**config.mk**
```make
export PLATFORM = ihp-sg13g2
export DESIGN_NAME = cb_config_loader
export DESIGN_NICKNAME = d
export VERILOG_FILES = /design/src/rtl/cb_config_loader.sv
export SDC_FILE = /design/constraint.sdc
export NUM_CORES = 1
export LEC_CHECK = 0
export ABC_AREA = 0
export CAP_MARGIN = 20
export CORE_UTILIZATION = 30
export DETAILED_ROUTE_END_ITERATION = 7
export DONT_BUFFER_PORTS = 1
export HOLD_SLACK_MARGIN = 0.12
export PLACE_DENSITY_LB_ADDON = 0.1
export SLEW_MARGIN = 20
export SYNTH_ARGS = -nofsm -noshare
export SYNTH_HDL_FRONTEND = slang
export SYNTH_SLANG_ARGS = --single-unit
export TNS_END_PERCENT = 1
```
**constraint.sdc**
```tcl
create_clock -name clb_clk -period 1.95 [get_ports clb_clk]
set_clock_uncertainty 0.2 [all_clocks]
set_input_delay 0.39 -clock clb_clk [delete_from_list [all_inputs] [get_ports clb_clk]]
set_output_delay 0.39 -clock clb_clk [all_outputs]
set_load 0.05 [all_outputs]
```
**src/rtl/cb_config_loader.sv**
```systemverilog
// rtl/cb_config_loader.sv - connection-block tile configuration loader with sync/pad/XOR frame checks
//
// Ports:
//   clb_clk     in   1   clock
//   rst         in   1   asynchronous active-low reset
//   cfg_data    in   8   configuration byte
//   cfg_valid   in   1   cfg_data is valid
//   cfg_ready   out  1   a byte is accepted on this edge when cfg_valid is high (registered)
//   cfg_abort   in   1   discard the frame in progress (LOAD/CHECK only)
//   prog        out  69  active tile configuration word (registered)
//   tile_rst_n  out  1   active-low reset to the tile CLB (registered)
//   cfg_busy    out  1   frame in progress or post-commit hold running
//   cfg_done    out  1   one-cycle pulse when a commit completes
//   cfg_err     out  1   sticky frame error, cleared by the next sync byte
module cb_config_loader #(
    parameter logic [7:0] SYNC_BYTE   = 8'hA5,
    parameter int         HOLD_CYCLES = 2
) (
    input  logic        clb_clk,
    input  logic        rst,
    input  logic [7:0]  cfg_data,
    input  logic        cfg_valid,
    output logic        cfg_ready,
    input  logic        cfg_abort,
    output logic [68:0] prog,
    output logic        tile_rst_n,
    output logic        cfg_busy,
    output logic        cfg_done,
    output logic        cfg_err
);

    typedef enum logic [1:0] {
        ST_IDLE,
        ST_LOAD,
        ST_CHECK,
        ST_HOLD
    } state_t;

    state_t      state_q, state_d;
    logic [3:0]  cnt_q, cnt_d;
    logic [3:0]  hold_q, hold_d;
    // 72 bits so the padding bits of payload byte 9 land in [71:69] and can be checked at CHECK.
    logic [71:0] shadow_q, shadow_d;
    logic [7:0]  sum_q, sum_d;
    logic [68:0] prog_q, prog_d;
    logic        ready_q, ready_d;
    logic        tile_rst_n_q, tile_rst_n_d;
    logic        done_q, done_d;
    logic        err_q, err_d;
    logic        xfer;
    logic        pad_bad;

    assign xfer    = cfg_valid & ready_q;
    assign pad_bad = |shadow_q[71:69];

    always_ff @(posedge clb_clk or negedge rst) begin
        if (!rst) begin
            state_q      <= ST_IDLE;
            cnt_q        <= '0;
            hold_q       <= '0;
            shadow_q     <= '0;
            sum_q        <= '0;
            prog_q       <= '0;
            ready_q      <= 1'b0;
            tile_rst_n_q <= 1'b0;
            done_q       <= 1'b0;
            err_q        <= 1'b0;
        end else begin
            state_q      <= state_d;
            cnt_q        <= cnt_d;
            hold_q       <= hold_d;
            shadow_q     <= shadow_d;
            sum_q        <= sum_d;
            prog_q       <= prog_d;
            ready_q      <= ready_d;
            tile_rst_n_q <= tile_rst_n_d;
            done_q       <= done_d;
            err_q        <= err_d;
        end
    end

    always_comb begin
        state_d      = state_q;
        cnt_d        = cnt_q;
        hold_d       = hold_q;
        shadow_d     = shadow_q;
        sum_d        = sum_q;
        prog_d       = prog_q;
        err_d        = err_q;
        done_d       = 1'b0;
        ready_d      = 1'b1;
        tile_rst_n_d = 1'b1;

        case (state_q)
            ST_IDLE: begin
                if (xfer && cfg_data == SYNC_BYTE) begin
                    state_d  = ST_LOAD;
                    err_d    = 1'b0;
                    shadow_d = '0;
                    sum_d    = '0;
                    cnt_d    = '0;
                end
            end
            ST_LOAD: begin
                if (cfg_abort) begin
                    state_d = ST_IDLE;
                end else if (xfer) begin
                    for (int i = 0; i < 9; i++) begin
                        if (cnt_q == 4'(i)) begin
                            shadow_d[i*8 +: 8] = cfg_data;
                        end
                    end
                    sum_d = sum_q ^ cfg_data;
                    if (cnt_q == 4'd8) begin
                        state_d = ST_CHECK;
                    end else begin
                        cnt_d = cnt_q + 4'd1;
                    end
                end
            end
            ST_CHECK: begin
                if (cfg_abort) begin
                    state_d = ST_IDLE;
                end else if (xfer) begin
                    if (cfg_data == sum_q && !pad_bad) begin
                        // Commit: prog and the tile reset change on the same edge.
                        prog_d       = shadow_q[68:0];
                        state_d      = ST_HOLD;
                        hold_d       = '0;
                        ready_d      = 1'b0;
                        tile_rst_n_d = 1'b0;
                    end else begin
                        err_d   = 1'b1;
                        state_d = ST_IDLE;
                    end
                end
            end
            ST_HOLD: begin
                ready_d      = 1'b0;
                tile_rst_n_d = 1'b0;
                // The commit edge itself is the first low cycle, so the exit comes after HOLD_CYCLES-1 more.
                if (hold_q == 4'(HOLD_CYCLES - 1)) begin
                    state_d      = ST_IDLE;
                    ready_d      = 1'b1;
                    tile_rst_n_d = 1'b1;
                    done_d       = 1'b1;
                end else begin
                    hold_d = hold_q + 4'd1;
                end
            end
            default: begin
                state_d = ST_IDLE;
            end
        endcase
    end

    assign cfg_ready  = ready_q;
    assign prog       = prog_q;
    assign tile_rst_n = tile_rst_n_q;
    assign cfg_busy   = (state_q != ST_IDLE);
    assign cfg_done   = done_q;
    assign cfg_err    = err_q;

endmodule

```
==> flow_summary_export.csv, run 1 <==
group,metric,value,unit
die,fp.dieH,241,um
placed_design,hpwl,15.8,mm
power,peakVddDrop,4910,uV
die,die_width,241,um
global_route,busiest_layer,"Metal2",
sta,setup_viol,0,
clock_network,cts_tree,"built",
detailed_routing,drt-wirelength-per-cell,40.2,um
worst_setup_path,start_kind,"input pin",
worst_setup_path,path_class,"input pin to flop",
yosys,synthesis.nets,518,
sta,max_freq,0.545,GHz
sta,drv_slew,0,
sta,whs,-0.0312,ns
sta,finalHoldViolCount,36,
detailed_routing,drt_iter0_drc,123,
placed_design,gp_congestion,0.473,
global_route,use_metal4,0,
power,p_switching,1.66,mW
die,die_area,0.0579,sq mm
placed_design,dp_slack,0.0960,ns
global_route,grt_overflow_total,0,
clock_network,root_buffer,"buf_8",
global_route,grt_pass1_wl,35.3,mm
sta,final.setup.worst_slack,0.116,ns
sta,finalCritPeriodShare,0.941,
cells_and_area,area_growth,15.7,%
power,p_clk_frac,0.374,
die,n_tap_cell,0,
yosys,synth_cell_types,32,
clock_network,cts_setup_buffers,0,
cells_and_area,seq_area,0.00794,sq mm
status,status,"finished, violations left",
yosys,ys_warn_count,1,
clock_network,clkTransAtPathRegs,0.03,ns
power,total_power,9.45,mW
yosys,synth.top_cell.area_share,0.626,
worst_setup_path,critPathMaxFanout,8,
placed_design,port_buffers,0,
clock_network,clock_path_buffers,3,
detailed_routing,vias,3908,
cells_and_area,nFillCells,2529,
worst_setup_path,worstPathArrival,1.88,ns
sta,tns,0,ns
status,violations,"hold timing, fanout limit",
sta,drv_fanout,3,
power,swShare,0.176,
worst_setup_path,worstPathRequired,1.99,ns
power,pwr-share-comb,0.086,
global_route,grt_max_degree,155,
clock_network,cts.sinks,162,
sta,period_needed,1.83,ns
clock_network,cts_max_level,5,
clock_network,clk_latency,0.38,ns
detailed_routing,drtAntennaViolNets,0,
yosys,synth_cells,506,
yosys,synth_top_cell_by_area,"dfrbpq_1",
sta,maxSlewHeadroom,0.786,
sta,rsz0062_at_grt,"false",
die,start_util,0.303,
power,p_leak,1810,nW
yosys,synth_area_leaders,"dfrbpq_1 (63%), mux2_1 (20%), mux2_2 (1.6%), o21ai_1 (1.3%), a21o_1 (1.2%)",
die,rows,54,
power,power_density,644,mW/mm^2
cells_and_area,drive_gt1_frac,0.139,
worst_hold_path,holdCritPathClass,"input pin to async pin",
yosys,syn_area,0.0127,sq mm
global_route,metal2_usage,0.131,
cells_and_area,final_nets,607,
sta,tightest_slew,0.536,ns
global_route,track_usage,0.0560,
power,pwr-share-seq,0.540,
power,p_int,7.78,mW
global_route,use_metal3,0.0961,
global_route,antenna_found_initial,0,
cells_and_area,fin_util,0.351,
yosys,avgSynthCellArea,25.1,sq um
detailed_routing,first_pass_iters,4,
die,coreArea,0.0418,sq mm
clock_network,cts_buffers,49,
yosys,synth_seq_cells,162,
detailed_routing,routed_wirelength,23.9,mm
yosys,yosysSeqAreaShare,0.626,
detailed_routing,drc,0,
flow_run,cap_viol_max_count,0,
global_route,grt_pass1_vias,4414,
detailed_routing,viasPerCell,6.57,
worst_setup_path,reg2reg_depth,5,
cells_and_area,multiInputGateArea,0.00419,sq mm
die,ios,86,
worst_setup_path,crit_path_end_kind,"flop",
cells_and_area,antenna_cells,0,
-- power by group through the flow --
stage | clock network, mW | registers, mW | logic (mW)
6_report | 3.53 | 5.10 | 0.812
5_1_grt | 3.75 | 5.13 | 0.899
4_1_cts | 3.58 | 5.11 | 0.784
3_5_place_dp | 0 | 5.15 | 0.718
3_3_place_gp | 0 | 5.15 | 0.728
2_1_floorplan | 0 | 5.07 | 0.585
-- state kept, by name, indices dropped and copies added, names as in the netlist --
name	flops
cfg_done	1
cfg_err	1
cnt_q	4
hold_q	4
prog	69
shadow_q	72
state_q	2
sum_q	8
tile_rst_n	1
-- metrics by stage --
stage	instances	hold WS [ns]	instance area, sq um
after detailed placement	512	0.108	12600
after global routing	595	0.125	14700
after floorplan	506	0.0941	12700
after CTS	587	0.0352	14500
final	595	-0.0312	14700
after global placement	512	0.108	12600
-- Yosys cell counts, drive strengths merged --
library cell,count
nor4,3
nand2,17
a22oi,2
a21o,12
nand3,9
inv,10
nor2,20
o21ai,18
or3,1
nand2b,9
or2,1
and3,1
mux2,150
xnor2,4
nand4,2
buf,37
nor2b,7
or4,1
and2,13
dfrbpq,162
xor2,6
nor3,4
nand3b,3
a21oi,14
-- cell type report --
class / instances / area share
clock inverter: 2 / 0.000742
timing repair buffer: 75 / 0.0660
sequential: 162 / 0.541
clock buffer: 49 / 0.103
inverter: 10 / 0.00371
multi-input combinational: 297 / 0.286
-- worst max-delay path: stages --
cell,delay (ns)
dlygate4sd3_1,0.36
inv_1,0.09
nor4_2,0.08
and3_1,0.16
buf_2,0.13
nor2_1,0.41
mux2_1,0.26
-- logic make-up after synthesis --
kind of cell	after synthesis	synth area share
compound gates	46	0.0366
mux	150	0.216
flops	162	0.626
simple gates	91	0.0663
xor+xnor	10	0.0114
buf+inv	47	0.0436
-- layout by cell type, fill, tap and decap left out, drive strengths merged, types with 12 or more instances in the layout --
cell type / instances
and2: 13
inv: 12
o21ai: 18
mux2: 150
buf: 94
dfrbpq: 162
a21oi: 14
dlygate4sd3: 30
nand2: 17
a21o: 12
nor2: 20
-- worst paths after layout --
check	start	end	slack, ns
max in group asynchronous	rst	prog[52]	0.94
min in group clb_clk	shadow_q[21]	shadow_q[21]	0.11
max	cfg_data[7]	shadow_q[56]	0.12
min	rst	sum_q[6]	-0.03
max reg2reg	state_q[0]	shadow_q[69]	0.27
min reg2reg	shadow_q[21]	shadow_q[21]	0.11
-- layer usage --
layer,wire (um),part of all wire
Metal5,0,0
Metal4,51,0.0021
Metal3,11600,0.48
Metal2,12300,0.51
-- what timing repair did --
action	in CTS	in global routing
gates resized for setup	0	1
hold buffers	24	7
setup endpoints to repair	0	4
hold endpoints to repair	29	14
Note: power is estimated with default switching activity, not from simulation.
==> run 2: changes to the inputs <==
--- a/config.mk
+++ b/config.mk
@@ -6,12 +6,13 @@
 export NUM_CORES = 1
 export LEC_CHECK = 0
 export ABC_AREA = 0
-export CAP_MARGIN = 20
+export CAP_MARGIN = 10
 export CORE_UTILIZATION = 30
 export DETAILED_ROUTE_END_ITERATION = 7
 export DONT_BUFFER_PORTS = 1
 export HOLD_SLACK_MARGIN = 0.12
 export PLACE_DENSITY_LB_ADDON = 0.1
+export SETUP_SLACK_MARGIN = 0.4
 export SLEW_MARGIN = 20
 export SYNTH_ARGS = -nofsm -noshare
 export SYNTH_HDL_FRONTEND = slang
==> flow_summary_export.csv, run 2 (synthesis results as in run 1) <==
group,metric,value,unit
placed_design,place_area,0.0126,sq mm
worst_setup_path,crit_path_end_kind,"flop",
status,status,"finished, violations left",
cells_and_area,nFillCells,2514,
sta,max_freq,0.653,GHz
cells_and_area,drive_gt1_frac,0.179,
detailed_routing,drtAntennaViolNets,0,
power,p_leak,1800,nW
status,violations,"hold timing, fanout limit",
clock_network,cts_buffers,49,
sta,drv_fanout,2,
placed_design,dp_slack,0.0921,ns
power,power_density,630,mW/mm^2
placed_design,gp_congestion,0.475,
cells_and_area,final_common_cell,"dfrbpq_1",
placed_design,port_buffers,0,
worst_setup_path,start_kind,"flop",
cells_and_area,fin_util,0.358,
worst_setup_path,worstPathRequired,2.00,ns
die,coreArea,0.0418,sq mm
worst_setup_path,max_stage_delay,0.18,ns
worst_setup_path,path_buf_inv,3,
global_route,grt_pass1_vias,4516,
sta,finalCritPeriodShare,0.786,
clock_network,cts.sinks,162,
flow_run,cap_viol_max_count,0,
sta,final.setup.worst_slack,0.418,ns
detailed_routing,first_pass_iters,4,
cells_and_area,largest_reg_flops,72,
detailed_routing,drt-wirelength-per-cell,40.1,um
worst_setup_path,cp_cell_sequence,"or3_1 -> nor4_2 -> nand4_1 -> nor2_2 -> buf_8 -> buf_16 -> buf_2 -> mux2_1",
clock_network,root_buffer,"buf_8",
cells_and_area,multiInputGateArea,0.00423,sq mm
global_route,track_usage,0.0566,
sta,maxSlewHeadroom,0.832,
clock_network,cts_max_level,5,
sta,setup_viol,0,
cells_and_area,regMostFlops,"shadow_q",
detailed_routing,vias,4009,
cells_and_area,final_nets,615,
cells_and_area,antenna_cells,0,
worst_setup_path,path_class,"flop to flop",
detailed_routing,drt_iter0_drc,121,
global_route,antenna_found_initial,0,
worst_setup_path,crit_slowest_cell,"dfrbpq_2",
placed_design,hpwl,16.0,mm
clock_network,clk_latency,0.37,ns
die,n_tap_cell,0,
clock_network,cts_tree,"built",
die,die_width,241,um
clock_network,clkTransAtPathRegs,0.03,ns
die,start_util,0.303,
clock_network,clock_path_buffers,3,
detailed_routing,routed_wirelength,24.2,mm
cells_and_area,area_growth,18.1,%
die,die_area,0.0579,sq mm
die,fp.dieH,241,um
sta,finalHoldViolCount,13,
sta,whs,-0.0210,ns
worst_setup_path,worstPathArrival,1.58,ns
cells_and_area,finalInstanceArea,0.0150,sq mm
sta,drv_slew,0,
worst_setup_path,crit_family,"simple AND/OR/NAND/NOR gates",
power,peakVddDrop,9380,uV
global_route,grt_overflow_total,0,
sta,period_needed,1.53,ns
global_route,grt_pass1_wl,36.0,mm
cells_and_area,final_cell_mix,"dfrbpq_1 (159), mux2_1 (140), buf_8 (40), dlygate4sd3_1 (28), buf_1 (27)",
cells_and_area,seq_area,0.00794,sq mm
sta,tns,0,ns
placed_design,placed_cells,512,
worst_setup_path,critPathMaxFanout,6,
worst_hold_path,holdCritPathClass,"input pin to async pin",
sta,rsz0062_at_grt,"true",
sta,tightest_slew,0.421,ns
cells_and_area,stdcell_count,603,
global_route,grt_max_degree,163,
detailed_routing,viasPerCell,6.65,
die,rows,54,
power,total_power,9.43,mW
die,ios,86,
detailed_routing,drc,0,
[run 2: timing repair]
action                                  CTS  global route
endpoints found under the setup margin  113           153
gates resized for setup                   8            28
pin swaps                                 2             7
endpoints found under the hold margin    86            53
hold buffers                             27             2
cloned                                    0             0
setup buffers                             1            10
[run 2: report_power, final]
part,internal [mW],total [mW],switching (mW)
Combinational,0.402,0.792,0.390
Sequential,4.94,5.11,0.172
Clock,2.43,3.53,1.10
[run 2: area by class of cell]
class / instances / share of cell area
Timing Repair Buffer: 83 / 0.0817
Clock buffer: 49 / 0.100
Sequential cell: 162 / 0.530
Multi-Input combinational cell: 297 / 0.283
Inverter: 10 / 0.00376
Clock inverter: 2 / 0.000727
[run 2: path summary, 6_finish.rpt]
| check | from | end | slack [ns] | cells after the start |
|---|---|---|---|---|
| worst max-delay path | shadow_q[71] | prog[25] | 0.42 | 8 |
| worst min-delay path | rst | shadow_q[40] | -0.02 | 0 |
| worst max register to register | shadow_q[71] | prog[25] | 0.42 | 8 |
| worst min register to register | shadow_q[19] | prog[19] | 0.12 | 1 |
| max in group asynchronous | rst | cnt_q[3] | 0.88 | 2 |
| min in group clb_clk | shadow_q[19] | prog[19] | 0.12 | 1 |
[run 2: routing by layer]
metal   part of all wire  GRT usage  routed length [um]
Metal5                 0          0                   0
Metal2              0.50      0.129               12100
Metal4            0.0055          0                 133
Metal3              0.50      0.100               12000
==> run 3: changes to the inputs <==
==> constraint.sdc (replaced) <==
create_clock -name clb_clk -period 1.5 [get_ports clb_clk]
set_clock_uncertainty 0.2 [all_clocks]
set_input_delay 0.3 -clock clb_clk [delete_from_list [all_inputs] [get_ports clb_clk]]
set_output_delay 0.3 -clock clb_clk [all_outputs]
set_load 0.05 [all_outputs]
==> flow_summary_export.csv, run 3 (synthesis results as in run 1) <==
group,metric,value,unit
cells_and_area,stdcell_count,627,
power,p_leak,1780,nW
detailed_routing,vias,4021,
worst_setup_path,reg2reg_depth,7,
sta,period_needed,1.52,ns
cells_and_area,seq_area,0.00807,sq mm
die,ios,86,
detailed_routing,drt-wirelength-per-cell,37.6,um
cells_and_area,antenna_cells,0,
clock_network,clkTransAtPathRegs,0.03,ns
placed_design,port_buffers,0,
placed_design,gp_congestion,0.479,
worst_setup_path,crit_slowest_cell,"dlygate4sd3_1",
global_route,track_usage,0.0556,
power,swShare,0.174,
sta,tightest_slew,0.230,ns
worst_hold_path,holdCritPathClass,"input pin to async pin",
power,pwr-share-comb,0.095,
flow_run,cap_viol_max_count,0,
cells_and_area,multiInputGateArea,0.00425,sq mm
worst_setup_path,path_class,"input pin to flop",
clock_network,cts_buffers,49,
status,violations,"hold timing, fanout limit, setup timing",
worst_setup_path,reg2reg_from,"shadow_q[71]",
power,p_clk_frac,0.369,
sta,finalHoldViolCount,138,
cells_and_area,regMostFlops,"shadow_q",
detailed_routing,routed_wirelength,23.5,mm
global_route,grt_pass1_vias,4481,
worst_setup_path,reg2reg_to,"prog[8]",
sta,max_freq,0.658,GHz
cells_and_area,area_growth,23.2,%
power,power_density,794,mW/mm^2
detailed_routing,first_pass_iters,4,
worst_setup_path,start_kind,"input pin",
die,rows,54,
cells_and_area,final_common_cell,"mux2_1",
worst_setup_path,r2r_setup_slack,0.03,ns
sta,maxSlewHeadroom,0.908,
clock_network,cts_max_level,5,
global_route,grt_pass1_wl,35.3,mm
status,status,"finished, violations left",
detailed_routing,viasPerCell,6.41,
global_route,grt_overflow_total,0,
sta,drv_fanout,1,
clock_network,clock_path_buffers,3,
detailed_routing,drt_iter0_drc,113,
worst_setup_path,crit_path_end_kind,"flop",
clock_network,cts.sinks,162,
detailed_routing,drtAntennaViolNets,0,
power,peakVddDrop,6500,uV
cells_and_area,largest_reg_flops,72,
cells_and_area,drive_gt1_frac,0.324,
sta,rsz0062_at_grt,"true",
worst_setup_path,max_stage_delay,0.41,ns
sta,final.setup.worst_slack,-0.0205,ns
clock_network,root_buffer,"buf_8",
detailed_routing,drc,0,
power,pwr-share-seq,0.536,
die,fp.dieH,241,um
worst_setup_path,worstPathArrival,1.57,ns
cells_and_area,final_cell_mix,"mux2_1 (140), dfrbpq_1 (86), dfrbpq_2 (76), buf_8 (60), buf_1 (35)",
die,start_util,0.303,
worst_setup_path,critPathMaxFanout,8,
worst_setup_path,cp_cell_sequence,"dlygate4sd3_1 -> nor4_2 -> and3_2 -> buf_8 -> a21oi_2 -> buf_8 -> mux2_1",
cells_and_area,nFillCells,2468,
sta,setup_viol,40,
global_route,grt_max_degree,163,
die,die_area,0.0579,sq mm
sta,finalCritPeriodShare,1.01,
die,die_width,241,um
cells_and_area,final_nets,639,
placed_design,dp_slack,-0.102,ns
sta,drv_slew,0,
clock_network,cts_tree,"built",
die,n_tap_cell,0,
global_route,antenna_found_initial,0,
worst_setup_path,crit_top_cell,"buf_8",
clock_network,clk_latency,0.38,ns
sta,whs,-0.152,ns
power,p_int,10.2,mW
placed_design,placed_cells,544,
placed_design,hpwl,16.1,mm
die,coreArea,0.0418,sq mm
power,p_switching,2.15,mW
worst_setup_path,worstPathRequired,1.55,ns
==> run 3: changes by cell type in the layout (fill, tap and decap cells not counted), moves of 2 or more <==
cell      before  now
nor2_2         3    5
a21oi_2        6    8
nor2_1        17   15
a21oi_1        8    6
dfrbpq_2       3   76
dfrbpq_1     159   86
buf_1         27   35
nand2_2        0    2
nand2_1       17   15
buf_8         40   60
buf_4          6    2
==> run 3: what timing repair did <==
action,4_1_cts,5_1_grt
resized for setup,107,7
setup buffers,4,1
hold buffers,26,1
setup endpoints to repair,235,235
pin swaps,28,13
hold endpoints to repair,185,91
==> run 3: power groups by stage <==
stage	combinational, mW	clock, mW	sequential [mW]
2_1_floorplan	0.760	0	6.59
3_3_place_gp	1.04	0	6.67
3_5_place_dp	1.05	0	6.68
4_1_cts	1.19	4.66	6.64
5_1_grt	1.30	4.87	6.68
6_report	1.18	4.58	6.64
==> run 3: metal layers <==
layer | global-route usage | vias up | wire, um
Metal4 | 0.000680 | 5 | 124
Metal3 | 0.0955 | 30 | 11300
Metal1 | - | 2124 | -
Metal2 | 0.129 | 1862 | 12100
Metal5 | 0 | - | 9
==> run 3: final cells by class <==
class	count	share of cell area
Sequential cell	162	0.517
Timing Repair Buffer	107	0.110
Inverter	10	0.00360
Multi-Input combinational cell	297	0.272
Clock inverter	2	0.000697
Clock buffer	49	0.0963
==> run 3: worst max-delay path, delay by kind of cell <==
kind | cells | cell delay (ns)
compound gates | 1 | 0.04
buf+inv | 3 | 0.64
mux | 1 | 0.13
simple gates | 2 | 0.46
==> run 3: worst max-delay path by stage <==
stage,to,start,cells past startpoint
6_report,shadow_q[1],cfg_data[3],7
5_1_grt,prog[9],shadow_q[71],7
4_1_cts,prog[47],shadow_q[71],7
3_5_place_dp,prog[49],cfg_data[3],7
3_3_place_gp,shadow_q[37],cfg_valid,7
2_1_floorplan,prog[37],cfg_data[3],9
==> run 3: metrics by stage <==
step / hold slack (ns) / power (mW) / TNS, ns / util / instance area [sq um]
floorplan: 0.0941 / 7.35 / -0.269 / - / 12700
CTS: -0.0927 / 12.5 / -0.0170 / 0.372 / 15600
global route: -0.144 / 12.8 / -6.69 / 0.373 / 15600
detailed placement: 0.106 / 7.72 / -9.23 / 0.315 / 13200
finish: -0.152 / 12.4 / -0.488 / 0.373 / 15600
global placement: 0.105 / 7.71 / -10.26 / 0.315 / 13200
